### config.mk
export PLATFORM = ihp-sg13g2
export DESIGN_NAME = vga_mem_arbiter
export DESIGN_NICKNAME = d
export VERILOG_FILES = /design/src/rtl/vga_mem_arbiter.sv
export SDC_FILE = /design/constraint.sdc
export NUM_CORES = 1
export LEC_CHECK = 0
export ABC_AREA = 0
export BUFFER_PORTS_ARGS = -buffer_cell sg13g2_buf_2
export CAP_MARGIN = 15
export CELL_PAD_IN_SITES_DETAIL_PLACEMENT = 0
export CELL_PAD_IN_SITES_GLOBAL_PLACEMENT = 1
export CORE_ASPECT_RATIO = 0.75
export CORE_MARGIN = 24
export CORE_UTILIZATION = 41
export CTS_CLUSTER_SIZE = 5
export DETAILED_ROUTE_END_ITERATION = 6
export PLACE_DENSITY = 0.82
export SETUP_SLACK_MARGIN = 0.15
export SYNTH_ARGS = -nofsm -noshare
export SYNTH_HDL_FRONTEND = slang
export SYNTH_SLANG_ARGS = --single-unit
export TNS_END_PERCENT = 20
### constraint.sdc
create_clock -name clk_i -period 2.3 [get_ports clk_i]
set_clock_uncertainty 0.2 [all_clocks]
set_input_delay 0.115 -clock clk_i [delete_from_list [all_inputs] [get_ports clk_i]]
set_output_delay 0.115 -clock clk_i [all_outputs]
set_load 0.005 [all_outputs]
### src/rtl/vga_mem_arbiter.sv
// vga_mem_arbiter: shares one sync video RAM between the real-time display fetch and a CPU port.
// Define VGA_ARB_STEAL_EN to let the CPU use any idle cycle, not only blanking.
module vga_mem_arbiter #(
  parameter int ADDR_W  = 12,
  parameter int DATA_W  = 8,
  parameter int BLACK_H = 160,
  parameter int BLACK_V = 45
) (
  input  logic              clk_i,
  input  logic              rst_i,
  input  logic [9:0]        hc_i,
  input  logic [9:0]        vc_i,
  input  logic              disp_req_i,
  input  logic [ADDR_W-1:0] disp_addr_i,
  output logic [DATA_W-1:0] disp_rdata_o,
  output logic              disp_rvalid_o,
  input  logic              cpu_valid_i,
  input  logic              cpu_we_i,
  input  logic [ADDR_W-1:0] cpu_addr_i,
  input  logic [DATA_W-1:0] cpu_wdata_i,
  output logic              cpu_ready_o,
  output logic [DATA_W-1:0] cpu_rdata_o,
  output logic              cpu_rvalid_o,
  output logic              mem_en_o,
  output logic              mem_we_o,
  output logic [ADDR_W-1:0] mem_addr_o,
  output logic [DATA_W-1:0] mem_wdata_o,
  input  logic [DATA_W-1:0] mem_rdata_i
);
  localparam logic [1:0] C_IDLE   = 2'd0;
  localparam logic [1:0] C_WAIT   = 2'd1;
  localparam logic [1:0] C_RDWAIT = 2'd2;
  localparam logic [9:0] BH = 10'(BLACK_H);
  localparam logic [9:0] BV = 10'(BLACK_V);

  logic [1:0]        st_q, st_d;
  logic              ready_q;
  logic              c_we_q;
  logic [ADDR_W-1:0] c_addr_q;
  logic [DATA_W-1:0] c_wdata_q;
  logic              mem_en_q, mem_we_q;
  logic [ADDR_W-1:0] mem_addr_q;
  logic [DATA_W-1:0] mem_wdata_q;
  logic              s1_v_q, s1_cpu_q, s2_v_q, s2_cpu_q;
  logic              disp_rv_q, cpu_rv_q;
  logic [DATA_W-1:0] disp_rd_q, cpu_rd_q;
  logic              blank, window, cpu_grant, accept, disp_ret, cpu_ret;

  assign blank = (hc_i < BH) || (vc_i < BV);
`ifdef VGA_ARB_STEAL_EN
  assign window = blank || !disp_req_i;
`else
  assign window = blank;
`endif
  // the display always wins; the CPU only takes cycles the display leaves free
  assign cpu_grant = !disp_req_i && (st_q == C_WAIT) && window;
  assign accept    = cpu_valid_i && ready_q;
  assign disp_ret  = s2_v_q && !s2_cpu_q;
  assign cpu_ret   = s2_v_q && s2_cpu_q;

  always_comb begin
    st_d = (st_q == C_IDLE)   ? (accept ? C_WAIT : C_IDLE) :
           (st_q == C_WAIT)   ? (cpu_grant ? (c_we_q ? C_IDLE : C_RDWAIT) : C_WAIT) :
           (st_q == C_RDWAIT) ? (cpu_ret ? C_IDLE : C_RDWAIT) : C_IDLE;
  end

  always_ff @(posedge clk_i or posedge rst_i) begin
    if (rst_i) begin
      st_q        <= C_IDLE;
      ready_q     <= 1'b0;
      c_we_q      <= 1'b0;
      c_addr_q    <= '0;
      c_wdata_q   <= '0;
      mem_en_q    <= 1'b0;
      mem_we_q    <= 1'b0;
      mem_addr_q  <= '0;
      mem_wdata_q <= '0;
      s1_v_q      <= 1'b0;
      s1_cpu_q    <= 1'b0;
      s2_v_q      <= 1'b0;
      s2_cpu_q    <= 1'b0;
      disp_rv_q   <= 1'b0;
      cpu_rv_q    <= 1'b0;
      disp_rd_q   <= '0;
      cpu_rd_q    <= '0;
    end else begin
      st_q    <= st_d;
      ready_q <= st_d == C_IDLE;
      if (accept) begin
        c_we_q    <= cpu_we_i;
        c_addr_q  <= cpu_addr_i;
        c_wdata_q <= cpu_wdata_i;
      end
      mem_en_q <= disp_req_i || cpu_grant;
      mem_we_q <= cpu_grant && c_we_q;
      if (disp_req_i) mem_addr_q <= disp_addr_i;
      else if (cpu_grant) begin
        mem_addr_q  <= c_addr_q;
        mem_wdata_q <= c_wdata_q;
      end
      // owner tag follows each read so returning data is steered to its requester
      s1_v_q    <= disp_req_i || (cpu_grant && !c_we_q);
      s1_cpu_q  <= !disp_req_i;
      s2_v_q    <= s1_v_q;
      s2_cpu_q  <= s1_cpu_q;
      disp_rv_q <= disp_ret;
      cpu_rv_q  <= cpu_ret;
      if (disp_ret) disp_rd_q <= mem_rdata_i;
      if (cpu_ret) cpu_rd_q <= mem_rdata_i;
    end
  end

  assign cpu_ready_o   = ready_q;
  assign mem_en_o      = mem_en_q;
  assign mem_we_o      = mem_we_q;
  assign mem_addr_o    = mem_addr_q;
  assign mem_wdata_o   = mem_wdata_q;
  assign disp_rvalid_o = disp_rv_q;
  assign disp_rdata_o  = disp_rd_q;
  assign cpu_rvalid_o  = cpu_rv_q;
  assign cpu_rdata_o   = cpu_rd_q;
endmodule
==> reports/summary.txt, run 1 <==
predominant post-synthesis flop cell: dfrbpq_1
share of cells above drive strength 1: 0.301
drt initial violations: 75
Clock Latency Late Sink: 330 ps
full die area: 25400 um^2
post-synth cell types: 20
Root Buffer: buf_4
failing checks: max-fanout violations
area grow syn2layout: 44.4%
Die Wd: 176 um
normalized max-slew margin: 0.849
leading area contributor after synthesis: dfrbpq_1
synthesized area: 5050 um^2
# IOs: 106
Routed WL: 11400 um
CP Class: reg2reg
Max Cap Violations: 0
dpl cell area: 6070 um^2
CTS H-tree depth: 4
Max Slew Vio Count: 0
first-pass GRT wire length: 17300 um
die height: 144 um
RSZ-0062 raised after global routing: false
initial antenna violation count: 0
Worst-path clk slew: 30 ps
largest net degree at the start of global routing: 17
post-detailed-route count of antenna-violating nets: 0
max-fanout violation count: 1
Hold Path Class: in2reg
flop and latch count out of synthesis: 68
CP arrival: 1480 ps
Fin. Hold Viols: 0
Vias: 2071
Final Cycle Share: 0.635
share of the synthesized area in the top cell type: 0.659
run status: finished, violations left
initial core utilization: 0.435
post-synthesis cell count: 204
row cnt: 24
syn avg cell area: 24.8 um^2
Worst VDD drop: 5380 uV
sequential area share after synthesis: 0.659
largest fanout on the critical path: 6
Critical Path Sink Type: register
Synth area leaders: dfrbpq_1, mux2_1, a21o_1
Leak Pwr: 0.333 uW
core area: 11600 um^2
post-route cell area: 7300 um^2
Highest Clock Rate: 684 MHz
clock sink count: 68
gpl congestion: 0.555
DRC: 0
via/cell ratio: 5.24
number of CTS-inserted buffers: 17
most instantiated library cell after synthesis: dfrbpq_1
r2r setup slk: 840 ps
post-CTS setup buffer count: 0
Least-Margin Pin Slew: 379 ps
Min Clock Period, post-route: 1460 ps
Nets: 450
CTS tree: built
Net Count, Synth: 269
Buffers on Ports: 100
number of global-route vias before repair: 2367
wire per inst: 28.9 um
n_diodes: 0
tap cells: 0
dpl ws: 539 ps
clk buf depth: 2
CTS Hold Bufs: 47
Final TNS setup: 0 ps
worst setup margin: 839 ps
post-CTS sizing: 0
startpoint types: register
DRT Pass-1 Iters: 4
Critical Path RT: 2320 ps
hpwl dp: 8280 um
pwr dens: 511 nW/um^2
top cells by count, synth: dfrbpq_1, mux2_1, a21o_1
total grt overflow: 0
Final setup viols: 0
GRT Resource Usage Total: 0.0624
Ys Warns: 1
[metrics by stage]
| stage | hold slack [ps] | std cells | util | total power, uW |
|---|---|---|---|---|
| floorplan | -16.4 | 204 | - | 2530 |
| global placement | -16.4 | 319 | 0.522 | 2780 |
| detailed placement | -14.5 | 319 | 0.522 | 2800 |
| CTS | 21.0 | 395 | 0.628 | 3740 |
| global route | 44.7 | 395 | 0.628 | 3900 |
| finish | 20.2 | 395 | 0.628 | 3730 |
[registers in the layout, summed over array words and instances (netlist names), 2 cells and up]
| register | flops |
|---|---|
| c_addr_q | 12 |
| mem_addr_o | 12 |
| c_wdata_q | 8 |
| cpu_rdata_o | 8 |
| disp_rdata_o | 8 |
| mem_wdata_o | 8 |
| st_q | 2 |
[final timing paths]
path	startpoint	depth (start not counted)	end
max reg2reg	st_q[0]	7	mem_addr_o[9]
min reg2reg	c_addr_q[2]	1	mem_addr_o[2]
min	cpu_valid_i	5	cpu_ready_o
max in group asynchronous	rst_i	5	mem_wdata_o[5]
max	st_q[0]	7	mem_addr_o[9]
min in group asynchronous	rst_i	3	disp_rdata_o[0]
[cells by family (layout without fill, tap and decap cells)]
family          count (synthesis)  after routing  share of synthesized area
flops                          68             68                      0.659
simple gates                   42             42                     0.0758
compound gates                 30             30                     0.0715
mux                            47             47                      0.169
buf+inv                        17            208                     0.0248
[final cells by class]
type / count / area [um^2]
clock buffer: 17 / 392
multi-input combinational: 119 / 1600
clock inverter: 12 / 65.3
timing repair buffer: 173 / 1880
sequential: 68 / 3330
inverter: 6 / 32.7
fill: 563 / 4330
[routing by layer]
layer,routed length (um),vias up,track usage,share of wire
Metal1,-,1123,-,-
Metal2,6260,939,0.155,0.55
Metal3,5110,9,0.100,0.45
Metal4,36,0,0,0.0032
Metal5,0,-,0,0
[cell usage in the layout (no fill, tap or decap), types with 6 or more instances in the layout]
cell type / Yosys / routed
a21o_1: 23 / 23
and2_1: 13 / 13
buf_1: 7 / 25
buf_2: 3 / 100
buf_8: 0 / 17
dfrbpq_1: 68 / 68
dlygate4sd3_1: 0 / 47
inv_1: 6 / 18
mux2_1: 47 / 47
nand2_1: 6 / 6
nor2b_1: 12 / 12
[power by group]
part,switching [uW],total [uW],internal (uW)
combinational,220,643,423
sequential,126,2210,2090
clock,333,872,539
[critical path, stage by stage (launching register included)]
cell and delay [ps]:
dfrbpq_1 180, inv_1 90, nor2_1 110, o21ai_1 220
buf_1 170, buf_1 140, a21o_1 130, a21o_1 100
(Power assumes the default switching activity.)
==> run 2: changes to the inputs <==
==> constraint.sdc (replaced) <==
create_clock -name clk_i -period 1.4 [get_ports clk_i]
set_clock_uncertainty 0.2 [all_clocks]
set_input_delay 0.07 -clock clk_i [delete_from_list [all_inputs] [get_ports clk_i]]
set_output_delay 0.07 -clock clk_i [all_outputs]
set_load 0.005 [all_outputs]
==> run 2 against run 1 <==
The run still ends with max-fanout violations unresolved. First-iteration DRC count grew 31%. Count of clock-buffer cells in the layout stayed put. Cell count rose by 1.3%. Total power grew 64%. Clock power grew 64%. Sequential power up 65%. Non-clock buffer count rose by 5. Fmax grew 26%. Critical endpoint is now mem_addr_o[8].
==> reports/summary.txt, run 2 (synthesis gave the netlist of run 1 again) <==
failing checks: max-fanout violations (unchanged)
Max Cap Violations: 0 (unchanged)
total grt overflow: 0 (unchanged)
Nets: 455 (was 450)
WHS Path Cells: 5 (unchanged)
Critical Path RT: 1410 ps (was 2320 ps)
CP Class: reg2reg (unchanged)
Final Cycle Share: 0.831 (was 0.635)
Root Buffer: buf_4 (unchanged)
reg2reg path depth: 5 (was 7)
area grow syn2layout: 45.7% (was 44.4%)
max-fanout violation count: 1 (unchanged)
post-CTS sizing: 0 (unchanged)
share of cells above drive strength 1: 0.318 (was 0.301)
number of CTS-inserted buffers: 17 (unchanged)
Buffers on Ports: 100 (unchanged)
Routed WL: 11200 um (was 11400 um)
tap cells: 0 (unchanged)
CTS H-tree depth: 4 (unchanged)
Metal4 WL post-DR: 103 um (was 36 um)
CTS Hold Bufs: 45 (was 47)
Min Clock Period, post-route: 1160 ps (was 1460 ps)
DRC: 0 (unchanged)
CTS tree: built (unchanged)
post-route cell area: 7360 um^2 (was 7300 um^2)
Worst VDD drop: 7140 uV (was 5380 uV)
Layout Cells excl Fill: 400 (was 395)
CP cell instances: inv_1, nor4_2, buf_4, buf_1, a21o_1 (was inv_1, nor2_1, o21ai_1, buf_1, buf_1, a21o_1, a21o_1)
Final setup viols: 0 (unchanged)
drt initial violations: 98 (was 75)
via/cell ratio: 5.34 (was 5.24)
commonest non-fill, non-tap cell in the layout: buf_2 (unchanged)
DRT Pass-1 Iters: 4 (unchanged)
row cnt: 24 (unchanged)
clock sink count: 68 (unchanged)
Fin. Hold Viols: 0 (unchanged)
Die Wd: 176 um (unchanged)
RSZ-0062 raised after global routing: false (unchanged)
Critical Path Sink Type: register (unchanged)
n_diodes: 0 (unchanged)
hold path start: vc_i[4] (was cpu_valid_i)
full die area: 25400 um^2 (unchanged)
first-pass GRT wire length: 17000 um (was 17300 um)
Multi-input gate area: 1600 um^2 (unchanged)
Highest Clock Rate: 860 MHz (was 684 MHz)
commonest non-fill, non-tap cells in the layout: buf_2, dfrbpq_1, mux2_1, dlygate4sd3_1, buf_1 (unchanged)
utilization after layout: 0.633 (was 0.628)
post-detailed-route count of antenna-violating nets: 0 (unchanged)
die height: 144 um (unchanged)
initial core utilization: 0.435 (unchanged)
normalized max-slew margin: 0.887 (was 0.849)
clk buf depth: 2 (unchanged)
max incr delay on CP: 190 ps (was 220 ps)
FF-to-FF Start: st_q[0] (unchanged)
core area: 11600 um^2 (unchanged)
number of global-route vias before repair: 2409 (was 2367)
largest net degree at the start of global routing: 17 (unchanged)
WL Metal2: 5800 um (was 6260 um)
gpl congestion: 0.571 (was 0.555)
highest-delay cell along the critical path: nor4_2 (was o21ai_1)
DR WL Metal3: 5250 um (was 5110 um)
post-CTS setup buffer count: 0 (unchanged)
Filler cells: 544 (was 563)
Hold Path Class: in2reg (unchanged)
Least-Margin Pin Slew: 284 ps (was 379 ps)
pwr dens: 828 nW/um^2 (was 511 nW/um^2)
crit path launch: st_q[0] (unchanged)
wire per inst: 27.9 um (was 28.9 um)
run status: finished, violations left (unchanged)
dpl cell area: 6170 um^2 (was 6070 um^2)
Post-Place Cells: 326 (was 319)
Max Slew Vio Count: 0 (unchanged)
startpoint types: register (unchanged)
Worst-path clk slew: 30 ps (about the same)
FF/Latch Area: 3330 um^2 (unchanged)
Clock Latency Late Sink: 330 ps (about the same)
Vias: 2137 (was 2071)
Leak Pwr: 0.335 uW (was 0.333 uW)
CP arrival: 1170 ps (was 1480 ps)
hpwl dp: 8450 um (was 8280 um)
largest fanout on the critical path: 8 (was 6)
GRT Resource Usage Total: 0.0610 (was 0.0624)
# IOs: 106 (unchanged)
initial antenna violation count: 0 (unchanged)
run 2: cell types whose count changed in the layout (fill, tap and decap cells not counted):
| cell | before | now |
|---|---|---|
| buf_8 | 17 | 18 |
| inv_2 | 0 | 1 |
| buf_2 | 100 | 103 |
| inv_1 | 18 | 17 |
| buf_4 | 1 | 4 |
| dlygate4sd3_1 | 47 | 45 |
run 2: routing by layer:
metal | track usage | vias up | share of wire
Metal1 | - | 1142 | -
Metal2 | 0.142 | 977 | 0.52
Metal3 | 0.105 | 18 | 0.47
Metal4 | 0.00104 | 0 | 0.0092
Metal5 | 0 | - | 0
run 2: final timing paths:
check	endpoint	slack, ps
max	mem_addr_o[8]	240
max reg2reg	mem_addr_o[8]	240
min in group asynchronous	disp_rdata_o[6]	190
min reg2reg	mem_addr_o[4]	110
max in group asynchronous	mem_wdata_o[1]	400
min	mem_addr_o[9]	10
run 2: layout make-up:
cell class                      instances  area share
Sequential cell                        68       0.453
Multi-Input combinational cell        119       0.217
Timing Repair Buffer                  178       0.264
Clock inverter                         12     0.00887
Clock buffer                           17      0.0532
Inverter                                6     0.00468
run 2: worst max-delay path, delay by kind of cell (launching register included):
family	cells	cell delay, ps
AOI/OAI and AO/OA	1	110
buffers and inverters	3	370
DFF	1	180
and+or+nand+nor	1	190
run 2: through the flow:
stage                     TNS, ps  setup slack [ps]  total power (uW)  hold WS (ps)
after floorplan                 0               178              4150         -16.4
after global placement       -248             -25.3              4590         -15.7
after detailed placement     -408             -58.9              4620         -15.8
after CTS                       0               242              6140          12.2
after global routing            0               154              6370          15.8
final                           0               237              6090          13.4
run 2: report_power, final:
group,internal [uW],switching [uW]
combinational,676,351
clock,885,546
sequential,3430,210
==> run 3: changes to the inputs <==
==> constraint.sdc (replaced) <==
create_clock -name clk_i -period 1.1 [get_ports clk_i]
set_clock_uncertainty 0.2 [all_clocks]
set_input_delay 0.055 -clock clk_i [delete_from_list [all_inputs] [get_ports clk_i]]
set_output_delay 0.055 -clock clk_i [all_outputs]
set_load 0.005 [all_outputs]
==> run 3 against run 2 <==
The run ends with max-fanout violations, negative setup slack unresolved. Via count rose by 1.3%. Core utilization rose by 3.4 points. Cell count rose by 6.0%. Global-route usage rose by 0.12 points. Final area rose by 5.3%. Count of clock-buffer cells in the layout did not move. Die area did not move. Highest routed layer unchanged.
==> reports/summary.txt, run 3 (synthesis gave the netlist of run 1 again) <==
failing checks: max-fanout violations, negative setup slack (was max-fanout violations)
FF-to-FF Start: st_q[0] (unchanged)
worst setup margin: -70.5 ps (was 237 ps)
commonest non-fill, non-tap cell in the layout: buf_2 (unchanged)
die height: 144 um (unchanged)
Max Slew Vio Count: 0 (unchanged)
Root Buffer: buf_4 (unchanged)
Hold Path Class: in2reg (unchanged)
Critical Path End: cpu_ready_o (was mem_addr_o[8])
reg2reg path depth: 5 (unchanged)
# IOs: 106 (unchanged)
Clock Latency Late Sink: 330 ps (about the same)
n_diodes: 0 (unchanged)
CP arrival: 1180 ps (was 1170 ps)
RSZ-0062 raised after global routing: true (was false)
CP cell instances: buf_16, or4_1, a221oi_1, nor2_2, buf_1, buf_2, buf_2, buf_1, buf_1, buf_2, o21ai_1, and2_1 (was inv_1, nor4_2, buf_4, buf_1, a21o_1)
Final TNS setup: -890 ps (was 0 ps)
clock sink count: 68 (unchanged)
DRC: 0 (unchanged)
CP Class: in2reg (was reg2reg)
largest fanout on the critical path: 2 (was 8)
tap cells: 0 (unchanged)
hpwl dp: 8480 um (was 8450 um)
number of global-route vias before repair: 2452 (was 2409)
Critical Path Sink Type: register (unchanged)
CTS tree: built (unchanged)
commonest non-fill, non-tap cells in the layout: buf_2, dfrbpq_1, dlygate4sd3_1, mux2_1, buf_1 (was buf_2, dfrbpq_1, mux2_1, dlygate4sd3_1, buf_1)
CTS H-tree depth: 4 (unchanged)
r2r setup slk: 0 ps (was 240 ps)
area grow syn2layout: 53.4% (was 45.7%)
highest-delay cell along the critical path: or4_1 (was nor4_2)
initial antenna violation count: 0 (unchanged)
max-fanout violation count: 1 (unchanged)
row cnt: 24 (unchanged)
clk buf depth: 2 (unchanged)
Total Power: 7900 uW (was 6090 uW)
Vias: 2165 (was 2137)
largest net degree at the start of global routing: 17 (unchanged)
total grt overflow: 0 (unchanged)
run status: finished, violations left (unchanged)
gpl congestion: 0.591 (was 0.571)
Critical Path RT: 1110 ps (was 1410 ps)
Nets: 479 (was 455)
first-pass GRT wire length: 17200 um (was 17000 um)
crit path launch: vc_i[7] (was st_q[0])
wire per inst: 27.0 um (was 27.9 um)
Final setup viols: 22 (was 0)
Final Cycle Share: 1.06
normalized max-slew margin: 0.906 (was 0.887)
Die Wd: 176 um (unchanged)
post-detailed-route count of antenna-violating nets: 0 (unchanged)
Min Clock Period, post-route: 1170 ps
Leak Pwr: 0.320 uW (was 0.335 uW)
DRT Pass-1 Iters: 4 (unchanged)
max incr delay on CP: 200 ps (was 190 ps)
GRT Resource Usage Total: 0.0623 (was 0.0610)
Highest Clock Rate: 854 MHz
full die area: 25400 um^2 (unchanged)
Least-Margin Pin Slew: 235 ps (was 284 ps)
initial core utilization: 0.435 (unchanged)
RR Endpoint: mem_wdata_o[2] (was mem_addr_o[8])
core area: 11600 um^2 (unchanged)
number of CTS-inserted buffers: 17 (unchanged)
via/cell ratio: 5.11 (was 5.34)
Worst VDD drop: 24200 uV (was 7140 uV)
Worst-path clk slew: 30 ps (about the same)
share of cells above drive strength 1: 0.344 (was 0.318)
Fin. Hold Viols: 0 (unchanged)
Routed WL: 11400 um (was 11200 um)
Max Cap Violations: 0 (unchanged)
pwr dens: 1020 nW/um^2 (was 828 nW/um^2)
Buffers on Ports: 100 (unchanged)
startpoint types: input pin (was register)
drt initial violations: 112 (was 98)
==> run 3: critical path, delay by kind of cell <==
family | cells | cell delay, ps
buffers and inverters | 7 | 490
AND/OR/NAND/NOR | 3 | 400
AO/OA/AOI/OAI | 2 | 250
==> run 3: repair_timing <==
action | in CTS | in global routing
pin swaps | 6 | 6
endpoints found under the hold margin | 104 | 6
resized for setup | 7 | 10
setup buffers | 6 | 6
endpoints found under the setup margin | 33 | 51
hold buffers | 47 | 5
==> run 3: through the flow <==
step                utilization  cells  area, um^2  hold WS, ps  worst slack, ps
floorplan                     -    204        5060        -16.4             -102
global placement          0.538    331        6250        -15.5             -248
detailed placement        0.538    331        6250        -14.1             -284
CTS                       0.651    413        7570         -206            -16.9
global route              0.667    424        7750         21.1             -102
finish                    0.667    424        7750         12.4            -70.5
==> run 3: area by class of cell <==
type	count	area (um^2)
clock buffers	17	392
clock inverters	12	65.3
fillers	521	3880
inverters	6	43.5
multi-input cells	119	1610
flip-flops and latches	68	3330
repair buffers	202	2310
==> run 3: power breakdown <==
part	switching, uW	internal (uW)
Sequential	275	4370
Clock	692	1130
Combinational	470	973
==> run 3: worst min-delay path by stage <==
stage / startpoint / end / cells past startpoint
2_1_floorplan: s1_cpu_q / s2_cpu_q / 0
3_3_place_gp: s1_cpu_q / s2_cpu_q / 0
3_5_place_dp: s1_v_q / s2_v_q / 0
4_1_cts: disp_req_i / st_q[0] / 3
5_1_grt: disp_req_i / mem_addr_o[0] / 5
6_report: disp_req_i / mem_addr_o[0] / 5
==> run 3: per-layer routing <==
layer	wire length (um)	track usage	vias to the layer above
Metal1	-	-	1182
Metal2	5650	0.136	949
Metal3	5640	0.114	34
Metal4	154	0.000867	0
Metal5	0	0	-
